### src/rtl/bcd_conv_sched_pkg.sv
// Shared types and constants for the binary-to-BCD conversion scheduler.
// Includes the parallel add-3 correction used by each double-dabble step.
package bcd_sched_pkg;

    typedef enum logic [1:0] {
        IDLE  = 2'd0,
        LOAD  = 2'd1,
        SHIFT = 2'd2,
        DONE  = 2'd3
    } state_t;

    localparam int             BIN_W     = 16;
    localparam int             DIGITS    = 4;
    localparam logic [15:0]    MAX_DEC   = 16'd9999;
    localparam int             SHIFT_CYC = 16;

    // Every digit is corrected from its pre-correction value, all in parallel.
    function automatic logic [4*DIGITS-1:0] dabble_correct(input logic [4*DIGITS-1:0] d);
        logic [4*DIGITS-1:0] r;
        r = d;
        for (int i = 0; i < DIGITS; i++) begin
            if (d[4*i +: 4] >= 4'd5) begin
                r[4*i +: 4] = d[4*i +: 4] + 4'd3;
            end
        end
        return r;
    endfunction

endpackage

### src/rtl/bcd_conv_sched_if.sv
// Requester-side bundle: level requests with packed binary values in,
// per-requester ack pulses and registered BCD/overflow results out.
interface bcd_conv_sched_if #(
    parameter int NREQ = 2
);
    import bcd_sched_pkg::*;

    logic [NREQ-1:0]       req;
    logic [NREQ*BIN_W-1:0] bin;
    logic [NREQ-1:0]       ack;
    logic [NREQ*BIN_W-1:0] bcd;
    logic [NREQ-1:0]       ovf;
    logic                  busy;

    modport master (output req, bin, input ack, bcd, ovf, busy);
    modport slave  (input req, bin, output ack, bcd, ovf, busy);

endinterface

### src/rtl/bcd_shift_engine.sv
// Sequential double-dabble datapath: one correct-then-shift step per clock.
// The BCD digits accumulate in sh[31:16] while the binary drains from sh[15:0].
module bcd_shift_engine
    import bcd_sched_pkg::*;
(
    input  logic             clk,
    input  logic             rst_n,
    input  logic             load,
    input  logic [BIN_W-1:0] din,
    input  logic             step,
    output logic [BIN_W-1:0] dout,
    output logic             last
);

    logic [2*BIN_W-1:0] sh_reg;
    logic [3:0]         cnt_reg;
    logic [2*BIN_W-1:0] sh_next;

    assign sh_next = {dabble_correct(sh_reg[2*BIN_W-1:BIN_W]), sh_reg[BIN_W-1:0]} << 1;

    always_ff @(posedge clk or negedge rst_n) begin
        if (!rst_n) begin
            sh_reg  <= '0;
            cnt_reg <= '0;
        end else if (load) begin
            sh_reg  <= {{BIN_W{1'b0}}, din};
            cnt_reg <= '0;
        end else if (step) begin
            sh_reg  <= sh_next;
            cnt_reg <= cnt_reg + 4'd1;
        end
    end

    assign dout = sh_reg[2*BIN_W-1:BIN_W];
    // High while the step about to execute is the final one.
    assign last = (cnt_reg == 4'(SHIFT_CYC - 1));

endmodule

### src/rtl/bcd_conv_sched.sv
// Round-robin scheduler sharing one double-dabble engine among NREQ requesters,
// holding a registered 4-digit BCD result and overflow flag per requester.
module bcd_conv_sched
    import bcd_sched_pkg::*;
#(
    parameter int NREQ = 2
) (
    input  logic           clk,
    input  logic           rst_n,
    bcd_conv_sched_if.slave bus
);

    localparam int IW = (NREQ > 1) ? $clog2(NREQ) : 1;

    state_t           state_reg;
    logic [IW-1:0]    ptr_reg;
    logic [IW-1:0]    g_reg;
    logic [IW-1:0]    win;
    logic             ovf_tmp_reg;
    int               idx;
    logic [BIN_W-1:0] cur_bin;
    logic [BIN_W-1:0] clamped;
    logic [BIN_W-1:0] eng_dout;
    logic             eng_last;

    wire  [NREQ*BIN_W-1:0] bcd_flat;
    wire  [NREQ-1:0]       ovf_flat;
    wire  [NREQ-1:0]       ack_flat;

    assign cur_bin = bus.bin[int'(g_reg)*BIN_W +: BIN_W];
    assign clamped = (cur_bin > MAX_DEC) ? MAX_DEC : cur_bin;

    // Search downward so the lowest offset from ptr is the last (winning) assignment.
    always_comb begin
        win = '0;
        idx = 0;
        for (int k = NREQ - 1; k >= 0; k--) begin
            idx = int'(ptr_reg) + k;
            if (idx >= NREQ) begin
                idx = idx - NREQ;
            end
            if (bus.req[idx]) begin
                win = IW'(idx);
            end
        end
    end

    always_ff @(posedge clk or negedge rst_n) begin
        if (!rst_n) begin
            state_reg   <= IDLE;
            ptr_reg     <= '0;
            g_reg       <= '0;
            ovf_tmp_reg <= 1'b0;
        end else begin
            case (state_reg)
                IDLE: begin
                    if (|bus.req) begin
                        g_reg     <= win;
                        state_reg <= LOAD;
                    end
                end
                LOAD: begin
                    ovf_tmp_reg <= (cur_bin > MAX_DEC);
                    state_reg   <= SHIFT;
                end
                SHIFT: begin
                    if (eng_last) begin
                        state_reg <= DONE;
                    end
                end
                DONE: begin
                    ptr_reg   <= (int'(g_reg) == NREQ - 1) ? '0 : g_reg + 1'b1;
                    state_reg <= IDLE;
                end
                default: state_reg <= IDLE;
            endcase
        end
    end

    bcd_shift_engine u_engine (
        .clk   (clk),
        .rst_n (rst_n),
        .load  (state_reg == LOAD),
        .din   (clamped),
        .step  (state_reg == SHIFT),
        .dout  (eng_dout),
        .last  (eng_last)
    );

    genvar gi;
    generate
        for (gi = 0; gi < NREQ; gi++) begin : g_res
            logic [BIN_W-1:0] bcd_reg;
            logic             ovf_reg;
            logic             ack_reg;
            logic             hit;

            assign hit = (state_reg == DONE) && (g_reg == IW'(gi));

            always_ff @(posedge clk or negedge rst_n) begin
                if (!rst_n) begin
                    bcd_reg <= '0;
                    ovf_reg <= 1'b0;
                    ack_reg <= 1'b0;
                end else begin
                    ack_reg <= hit;
                    if (hit) begin
                        bcd_reg <= eng_dout;
                        ovf_reg <= ovf_tmp_reg;
                    end
                end
            end

            assign bcd_flat[gi*BIN_W +: BIN_W] = bcd_reg;
            assign ovf_flat[gi]                = ovf_reg;
            assign ack_flat[gi]                = ack_reg;
        end
    endgenerate

    assign bus.bcd  = bcd_flat;
    assign bus.ovf  = ovf_flat;
    assign bus.ack  = ack_flat;
    assign bus.busy = (state_reg != IDLE);

endmodule

### src/flat_wrapper.sv
// flat-port wrapper written by rule: the top's interface ports become plain ports
module bcd_conv_sched_flat import bcd_sched_pkg::*;
#(
    parameter int NREQ = 2
)
  (clk, rst_n, bus_req, bus_bin, bus_ack, bus_bcd, bus_ovf, bus_busy);
  bcd_conv_sched_if #(.NREQ(NREQ)) bus_i ();
  input  logic clk;
  input  logic rst_n;
  input wire logic [$bits(bus_i.req)-1:0] bus_req;
  input wire logic [$bits(bus_i.bin)-1:0] bus_bin;
  output wire logic [$bits(bus_i.ack)-1:0] bus_ack;
  output wire logic [$bits(bus_i.bcd)-1:0] bus_bcd;
  output wire logic [$bits(bus_i.ovf)-1:0] bus_ovf;
  output wire logic [$bits(bus_i.busy)-1:0] bus_busy;
  assign bus_i.req = bus_req;
  assign bus_i.bin = bus_bin;
  assign bus_ack = bus_i.ack;
  assign bus_bcd = bus_i.bcd;
  assign bus_ovf = bus_i.ovf;
  assign bus_busy = bus_i.busy;
  bcd_conv_sched #(.NREQ(NREQ)) u_core (.clk(clk), .rst_n(rst_n), .bus(bus_i));
endmodule
### config.mk
export PLATFORM = ihp-sg13g2
export DESIGN_NAME = bcd_conv_sched_flat
export DESIGN_NICKNAME = d
export VERILOG_FILES = /design/src/rtl/bcd_conv_sched_pkg.sv /design/src/rtl/bcd_conv_sched_if.sv /design/src/rtl/bcd_shift_engine.sv /design/src/rtl/bcd_conv_sched.sv /design/src/flat_wrapper.sv
export SDC_FILE = /design/constraint.sdc
export NUM_CORES = 1
export LEC_CHECK = 0
export ABC_CLOCK_PERIOD_IN_PS = 1980
export BUFFER_PORTS_ARGS = -buffer_cell sg13g2_buf_2
export CAP_MARGIN = 20
export CORE_AREA = 18 18 145 148
export DETAILED_ROUTE_END_ITERATION = 16
export DIE_AREA = 0 0 163 166
export PLACE_DENSITY = 0.77
export SLEW_MARGIN = 10
export SYNTH_ARGS = -nofsm -noshare
export SYNTH_HDL_FRONTEND = slang
export SYNTH_SLANG_ARGS = --single-unit
### constraint.sdc
create_clock -name clk -period 1.98 [get_ports clk]
set_input_delay 0 -clock clk [delete_from_list [all_inputs] [get_ports clk]]
set_output_delay 0 -clock clk [all_outputs]
set_load 0.01 [all_outputs]
==> results.json, run 1 <==
{
  "ios": 73,
  "grt_max_degree": 17,
  "cts_setup_buffers": 0,
  "critical-path-max-stage-delay_ps": 260,
  "ant_nets": 0,
  "synth_area_leaders": "dfrbpq_1 (53%), mux2_1 (11%), o21ai_1 (6.4%), a21oi_1 (4.2%), buf_1 (3.2%)",
  "cts_buffers": 17,
  "maxCapViolations": 0,
  "grt_pass1_vias": 3384,
  "leakage_uw": 0.5296,
  "wire_per_inst_um": 25.34,
  "grt_first_pass_wirelength_um": 21950,
  "tapCellCount": 0,
  "reg2reg_slack_ps": 430,
  "netlist_top_cells_count": "dfrbpq_1 (77), o21ai_1 (50), mux2_1 (43)",
  "fanout_violations": 1,
  "row_count": 34,
  "status": "finished, violations left",
  "drc": 0,
  "antenna_found_initial": 0,
  "htreeDepth": 4,
  "crit_chain": "buf_1 -> mux2_1 -> nor2_1 -> a221oi_1 -> nor4_2 -> buf_1 -> a221oi_1",
  "violations": "fanout limit",
  "final_max_slew_viol_count": 0,
  "cts_sinks": 77,
  "synth_top_area_share": 0.5311,
  "ys_seq_area_frac": 0.5311,
  "r2r_cells": 7,
  "dieHeight_um": 166,
  "drive_gt1_frac": 0.1707,
  "design_area_um2": 8613,
  "final.period_utilization": 0.7817,
  "clk-insertion-delay-late_ps": 330,
  "syn_nets": 438,
  "critPathLaunchType": "flop",
  "holdWs_ps": 10.23,
  "yosys_warnings": 1,
  "avgSynthCellArea_um2": 17.67,
  "setup_violations": 0,
  "rsz0062_at_grt": "no",
  "timing.rr.start": "u_core.g_reg",
  "syn-cell-area_um2": 7103,
  "dr.pass1.iters": 4,
  "placed_cell_area_um2": 7829,
  "cts_tree": "done",
  "critPathCaptureType": "flop",
  "power.total_uw": 6352,
  "cts_root_buffer": "buf_4",
  "timing.critical_path.required_ps": 2170,
  "num_vias": 3308,
  "synth_xor_area_frac": 0.008174,
  "cp_max_fo": 8,
  "diodes": 0,
  "area_growth_syn_to_layout_pct": 21.25,
  "cts-resized-gates": 0,
  "synth_compound_area_frac": 0.1606,
  "synth.most_common_cell": "dfrbpq_1",
  "initial_utilization": 0.4362,
  "core-area_um2": 16290,
  "die_w_um": 163,
  "crit_path_top_delay_cell": "dfrbpq_1",
  "track_usage": 0.06933,
  "nets": 568,
  "hold_viol": 0,
  "vdd_ir_drop_max_uv": 11830,
  "dp_hpwl_um": 9932,
  "ys.flop_type": "dfrbpq_1",
  "post-synth-top-area-cell": "dfrbpq_1",
  "hp-class": "input port to flop",
  "period_needed_ps": 1548,
  "synthMuxAreaShare": 0.1098,
  "fmax_ghz": 0.6461,
  "arrival_ps": 1740,
  "r2r_end": "u_core.u_engine.sh_reg[3]",
  "dieArea_um2": 27060,
  "synth_comb_area_leader": "compound AO/OA/AOI/OAI gates",
  "cp-startpoint": "u_core.g_reg",
  "synth-seq-cells": 77,
  "grt_overflow": 0,
  "syn_inst": 402,
  "timing.setup.tns_ps": 0,
  "viasPerCell": 6.206,
  "clkSlewWorstSetupHoldPaths_ps": 30,
  "synth_cell_types": 25,
  "fin_worst_skew_ps": 3.448,
  "yosys.area_share.simple": 0.1369,
  "cts_buffer_depth": 2,
  "port_buffers": 72,
  "drt_first_iter_violations": 204,
  "wirelength_um": 13500,
  "p_per_area_nw_per_um2": 737.5,
  "gp_congestion": 0.5810,
  "slew_headroom": 0.8072,
  "whs_path_depth": 4,
  "path_class": "flop to flop",
  "crit_end": "u_core.u_engine.sh_reg[3]",
  "tightest_slew_ps": 483.5
}
## area by class of cell
type,count,area (µm²)
Multi-Input combinational cell,275,2952
Clock inverter,3,16.33
Sequential cell,77,3772
Clock buffer,17,391.9
Inverter,15,81.65
Timing Repair Buffer,146,1399
Fill cell,924,7673
## metrics by stage
stage,setup slack [ps],utilization,std cells
global placement,513.6,0.4807,490
detailed placement,446.9,0.4807,490
CTS,451.7,0.5289,533
finish,432.2,0.5289,533
floorplan,775.8,-,402
global route,277.7,0.5289,533
## per-layer routing
metal	GRT usage	wire length, µm
Metal5	0	30
Metal4	0	473
Metal2	0.1788	7111
Metal3	0.1058	5889
## worst min-delay path by stage
stage                                            to  slack (ps)  startpoint
after floorplan                        u_core.g_reg          80  bus_req[0]
after detailed placement               u_core.g_reg         160  bus_req[0]
after global placement                 u_core.g_reg         170  bus_req[0]
after global routing      u_core.u_engine.sh_reg[0]           6  bus_bin[0]
after CTS                 u_core.u_engine.sh_reg[0]           1  bus_bin[0]
final                     u_core.u_engine.sh_reg[0]          10  bus_bin[0]
## worst max-delay path: cells and delay by family (launching register included)
family,cells,cell delay [ps]
multiplexers,1,200
AND/OR/NAND/NOR,2,290
buffers and inverters,2,410
AO/OA/AOI/OAI,2,250
flip-flops,1,260
## where the power goes
| part | switching [µW] | internal, µW |
|---|---|---|
| Clock | 390 | 612 |
| Combinational | 1050 | 1000 |
| Sequential | 306 | 2990 |
## cell families after synthesis
| logic type | after synthesis |
|---|---|
| compound gates | 114 |
| mux | 43 |
| flops | 77 |
| xor+xnor | 4 |
| simple gates | 114 |
| buf+inv | 50 |
## layout by cell type, fill, tap and decap left out, drive strengths merged
cell type and count:
and2 8, nand3b 1, nor4 2, dlygate4sd3 23
or2 5, nand4 2, nand3 12, nor2b 16
inv 18, nand2 18, a22oi 13, dfrbpq 77
nor3 11, o21ai 50, nor2 28, a21o 8
a21oi 34, buf 140, nand2b 11, a221oi 9
mux2 43, xor2 4
## what timing repair did
item,CTS,global route
hold endpoints to repair,15,0
hold buffers,23,0
endpoints found under the setup margin,0,0
(Power assumes the default switching activity.)
==> inputs of run 2 (changes only) <==
--- a/config.mk
+++ b/config.mk
@@ -5,7 +5,7 @@
 export SDC_FILE = /design/constraint.sdc
 export NUM_CORES = 1
 export LEC_CHECK = 0
-export ABC_CLOCK_PERIOD_IN_PS = 1980
+export ABC_CLOCK_PERIOD_IN_PS = 1500
 export BUFFER_PORTS_ARGS = -buffer_cell sg13g2_buf_2
 export CAP_MARGIN = 20
 export CORE_AREA = 18 18 145 148
==> constraint.sdc (replaced) <==
create_clock -name clk -period 1.5 [get_ports clk]
set_input_delay 0 -clock clk [delete_from_list [all_inputs] [get_ports clk]]
set_output_delay 0 -clock clk [all_outputs]
set_load 0.01 [all_outputs]
==> run 2 against run 1 <==
The run still ends with fanout limit unresolved. Final area rose by 1.1%. Fmax rose by 14%. Setup slack got worse by 280 ps. Register-to-register slack got worse by 280 ps. Cell count rose by 1.1%. Clock skew rose by 11 ps. Routed wire length fell by 2.4%. Non-clock buffer count rose by 6. Flip-flop and latch count did not move. Global-route usage fell by 0.20 points. Die area did not move. Count of clock-buffer cells in the layout did not move. Largest power group unchanged. Highest routed layer is now Metal4.
==> results.json, run 2 (same netlist as run 1, synthesis figures left out) <==
{
  "dr.pass1.iters": 4,
  "clkSlewWorstSetupHoldPaths_ps": 30,
  "fmax_ghz": 0.7396,
  "r2r_end": "u_core.u_engine.sh_reg[6]",
  "crit_chain": "buf_2 -> mux2_1 -> nor2b_1 -> nor3_1 -> nor4_2 -> buf_2 -> a21o_1",
  "wire_per_inst_um": 24.44,
  "crit_path_top_delay_cell": "dfrbpq_2",
  "timing.rr.start": "u_core.g_reg",
  "final_common_cell": "dfrbpq_1",
  "ant_nets": 0,
  "track_usage": 0.06737,
  "initial_utilization": 0.4362,
  "r2r_cells": 7,
  "cp_top_family": "simple AND/OR/NAND/NOR gates",
  "cp.buffers_inverters": 2,
  "dr_wl_metal4_um": 262,
  "holdWs_ps": 31.68,
  "dieArea_um2": 27060,
  "critPathLaunchType": "flop",
  "path_class": "flop to flop",
  "pre_cts_ws_ps": 105.4,
  "critPathMostFrequentCell": "buf_2",
  "gp_congestion": 0.5902,
  "metal2Wirelength_um": 7069,
  "wirelength_um": 13180,
  "layout_setup_ws_ps": 147.9,
  "status": "finished, violations left",
  "cts_buffers": 17,
  "row_count": 34,
  "grt_pass1_vias": 3421,
  "placed_cell_area_um2": 7894,
  "critical-path-max-stage-delay_ps": 230,
  "critPathCaptureType": "flop",
  "drive_gt1_frac": 0.1800,
  "leakage_uw": 0.5306,
  "cts_root_buffer": "buf_4",
  "violations": "fanout limit",
  "final.period_utilization": 0.9014,
  "fanout_violations": 1,
  "p_per_area_nw_per_um2": 967.0,
  "rsz0062_at_grt": "no",
  "arrival_ps": 1570,
  "tightest_slew_ps": 434.5,
  "drc": 0,
  "vdd_ir_drop_max_uv": 10970,
  "nets": 574,
  "whs_endpoint": "u_core.u_engine.sh_reg[12]",
  "timing.critical_path.required_ps": 1720,
  "core-area_um2": 16290,
  "cts_buffer_depth": 2,
  "final_cell_mix": "dfrbpq_1 (76), buf_2 (75), buf_1 (51)",
  "period_needed_ps": 1352,
  "design_area_um2": 8705,
  "cts_tree": "done",
  "power.total_uw": 8418,
  "drt_first_iter_violations": 162,
  "clk-insertion-delay-late_ps": 340,
  "grt_first_pass_wirelength_um": 21480,
  "dp_hpwl_um": 9849,
  "final_max_slew_viol_count": 0,
  "port_buffers": 72,
  "area_growth_syn_to_layout_pct": 22.55,
  "routed-wl-metal3_um": 5843,
  "fin_worst_skew_ps": 14.43,
  "htreeDepth": 4,
  "ios": 73,
  "maxCapViolations": 0,
  "cts_sinks": 77,
  "reg2reg_slack_ps": 150,
  "diodes": 0,
  "hold_viol": 0,
  "dieHeight_um": 166,
  "die_w_um": 163,
  "timing.setup.tns_ps": 0,
  "num_vias": 3274,
  "slew_headroom": 0.8267,
  "grt_overflow": 0,
  "viasPerCell": 6.074,
  "tapCellCount": 0,
  "hold_start": "bus_bin[28]",
  "setup_violations": 0,
  "whs_path_depth": 5,
  "antenna_found_initial": 0,
  "hp-class": "input port to flop",
  "cp_max_fo": 8,
  "grt_max_degree": 17
}
run 2: worst max-delay path by stage:
stage                            start  slack [ps]  depth (start not counted)                         end
final                     u_core.g_reg         150                          7   u_core.u_engine.sh_reg[6]
after global routing      u_core.g_reg          40                          7   u_core.u_engine.sh_reg[6]
after CTS                 u_core.g_reg          60                          6   u_core.u_engine.sh_reg[0]
after detailed placement  u_core.g_reg         110                          7   u_core.u_engine.sh_reg[6]
after global placement    u_core.g_reg         160                          7   u_core.u_engine.sh_reg[7]
after floorplan           u_core.g_reg         300                          6  u_core.u_engine.sh_reg[10]
run 2: timing repair:
item	CTS	global route
endpoints found under the hold margin	14	0
setup endpoints to repair	0	8
setup buffers	0	1
resized for setup	0	2
hold buffers	24	0
run 2: worst min-delay path, cell delays in order:
cell and delay [ps]:
buf_2 60, nand2_1 40, a21oi_1 70, a221oi_1 110, a21oi_1 40
run 2: report_power, final:
part | switching (µW) | internal, µW
sequential | 390 | 3950
combinational | 1380 | 1370
clock | 513 | 808
total | 2290 | 6130
run 2: layer usage:
layer / global-route usage / part of all wire / up-vias
Metal1: - / - / 1735
Metal2: 0.1639 / 0.54 / 1488
Metal3: 0.1106 / 0.44 / 51
Metal4: 0 / 0.020 / 0
Metal5: 0 / 0 / -
run 2: metrics by stage:
step           utilization  instances
5_1_grt             0.5345        539
2_1_floorplan            -        402
3_5_place_dp        0.4847        494
6_report            0.5345        539
3_3_place_gp        0.4847        494
4_1_cts             0.5339        538
run 2: area by class of cell:
type,instances,area (µm²)
fill,890,7581
sequential,77,3774
multi-input combinational,275,2952
timing repair buffer,152,1490
clock buffer,17,391.9
inverter,15,81.65
clock inverter,3,16.33
==> inputs of run 3 (changes only) <==
--- a/config.mk
+++ b/config.mk
@@ -12,6 +12,7 @@
 export DETAILED_ROUTE_END_ITERATION = 16
 export DIE_AREA = 0 0 163 166
 export PLACE_DENSITY = 0.77
+export REMOVE_ABC_BUFFERS = 1
 export SLEW_MARGIN = 10
 export SYNTH_ARGS = -nofsm -noshare
 export SYNTH_HDL_FRONTEND = slang
==> run 3 against run 2 <==
The flow still finishes with violations (fanout limit). Cell count is 0.37% higher. Die area stayed put. Routed wire length is 1.7% higher. Combinational power hardly changed. Fmax is 2.8% lower. Sequential share of layout area hardly changed. Largest power group unchanged. Critical path type unchanged. Setup slack worse by 39 ps. Utilization is 0.056 points lower. Count of clock-buffer cells in the layout stayed put.
==> results.json, run 3 (same netlist as run 1, synthesis figures left out) <==
{
  "num_vias": 3317,
  "leakage_uw": 0.5330,
  "violations": "fanout limit",
  "top_usage_layer": "Metal2",
  "clkSlewWorstSetupHoldPaths_ps": 30,
  "grt_first_pass_wirelength_um": 21280,
  "clk-insertion-delay-late_ps": 340,
  "power.total_uw": 8453,
  "reg2reg_slack_ps": 110,
  "dpl.cell_count": 496,
  "dr.pass1.iters": 4,
  "switching_share": 0.2767,
  "status": "finished, violations left",
  "fin_worst_skew_ps": 4.458,
  "arrival_ps": 1580,
  "viasPerCell": 6.131,
  "maxCapViolations": 0,
  "setup_violations": 0,
  "fanout_violations": 1,
  "critPathCaptureType": "flop",
  "use_metal3": 0.1037,
  "core-area_um2": 16290,
  "fmax_ghz": 0.7187,
  "die_w_um": 163,
  "rsz0062_at_grt": "no",
  "port_buffers": 72,
  "slew_headroom": 0.9013,
  "path_class": "flop to flop",
  "wire_per_inst_um": 24.77,
  "final_cell_mix": "dfrbpq_1 (77), buf_2 (76), buf_1 (53)",
  "final_common_cell": "dfrbpq_1",
  "diodes": 0,
  "ios": 73,
  "fillers": 890,
  "dp_hpwl_um": 10190,
  "p_seq_frac": 0.516,
  "internal-power_uw": 6114,
  "initial_utilization": 0.4362,
  "holdWs_ps": 34.51,
  "final_max_slew_viol_count": 0,
  "timing.critical_path.required_ps": 1680,
  "combPwrFrac": 0.326,
  "hp-class": "input port to flop",
  "dieHeight_um": 166,
  "p_clk_frac": 0.158,
  "vdd_ir_drop_max_uv": 10910,
  "tapCellCount": 0,
  "layout_setup_ws_ps": 108.5,
  "pre_cts_ws_ps": 120.8,
  "drt_first_iter_violations": 190,
  "cts_root_buffer": "buf_4",
  "cts_tree": "done",
  "critPathLaunchType": "flop",
  "gr-usage-metal2": 0.1721,
  "row_count": 34,
  "final.period_utilization": 0.9277,
  "nets": 576,
  "period_needed_ps": 1391,
  "area_growth_syn_to_layout_pct": 22.43,
  "fin_cells": 541,
  "cts_sinks": 77,
  "tightest_slew_ps": 247.5,
  "antenna_found_initial": 0,
  "p_per_area_nw_per_um2": 972.0,
  "track_usage": 0.06744,
  "hold_viol": 0,
  "grt_max_degree": 17,
  "r2r_cells": 7,
  "grt_use_metal4": 0.0008165,
  "wirelength_um": 13400,
  "cts_buffers": 17,
  "dieArea_um2": 27060,
  "cts_setup_buffers": 0,
  "whs_path_depth": 5,
  "drc": 0,
  "cts_buffer_depth": 2,
  "grt_overflow": 0,
  "p_switching_uw": 2339,
  "grt_pass1_vias": 3349,
  "gp_congestion": 0.5879,
  "drive_gt1_frac": 0.1756,
  "ant_nets": 0,
  "htreeDepth": 4,
  "cp_max_fo": 8
}
==> run 3: repair_timing <==
action	in CTS	in global routing
hold buffers	25	0
endpoints found under the setup margin	0	4
hold endpoints to repair	13	0
resized for setup	0	1
==> run 3: worst paths after layout <==
kind / from / end
min in group asynchronous: rst_n / u_core.g_reg
setup / recovery: u_core.g_reg / u_core.u_engine.sh_reg[10]
hold reg to reg: u_core.g_res[1].ovf_reg / u_core.g_res[1].ovf_reg
hold / removal: bus_bin[9] / u_core.u_engine.sh_reg[9]
setup reg to reg: u_core.g_reg / u_core.u_engine.sh_reg[10]
max in group asynchronous: rst_n / u_core.g_res[0].bcd_reg[14]
==> run 3: power by group through the flow <==
stage                     registers (µW)  logic (µW)  clock network [µW]
after floorplan                     4560        1400                   0
after global placement              4360        2490                   0
after detailed placement            4400        2580                   0
after CTS                           4370        2750                1360
after global routing                4450        3040                1440
final                               4360        2750                1340
==> run 3: worst max-delay path, cell delays in order, from the launching register on <==
cell,delay [ps]
dfrbpq_1,260
buf_1,180
and2_1,130
nand3_1,90
a221oi_1,200
nor4_2,100
buf_2,120
a221oi_1,160
==> run 3: final cells by class <==
type                    count  area [µm²]  share of cell area
flip-flops and latches     77        3772              0.4338
multi-input cells         275        2952              0.3395
inverters                  15       81.65            0.009389
repair buffers            154        1482              0.1705
clock inverters             3       16.33            0.001878
clock buffers              17       391.9             0.04507
==> run 3: metal layers <==
layer,vias up,share of wire,routed length [µm]
Metal5,-,0,0
Metal1,1747,-,-
Metal3,71,0.43,5785
Metal4,0,0.023,308
Metal2,1499,0.55,7307
==> run 3: metrics by stage <==
step / utilization / area, µm² / setup TNS (ps)
after floorplan: - / 6806 / -19570
after global placement: 0.4837 / 7878 / 0
after detailed placement: 0.4837 / 7878 / 0
after CTS: 0.5339 / 8695 / 0
after global routing: 0.5340 / 8696 / 0
final: 0.5340 / 8696 / 0
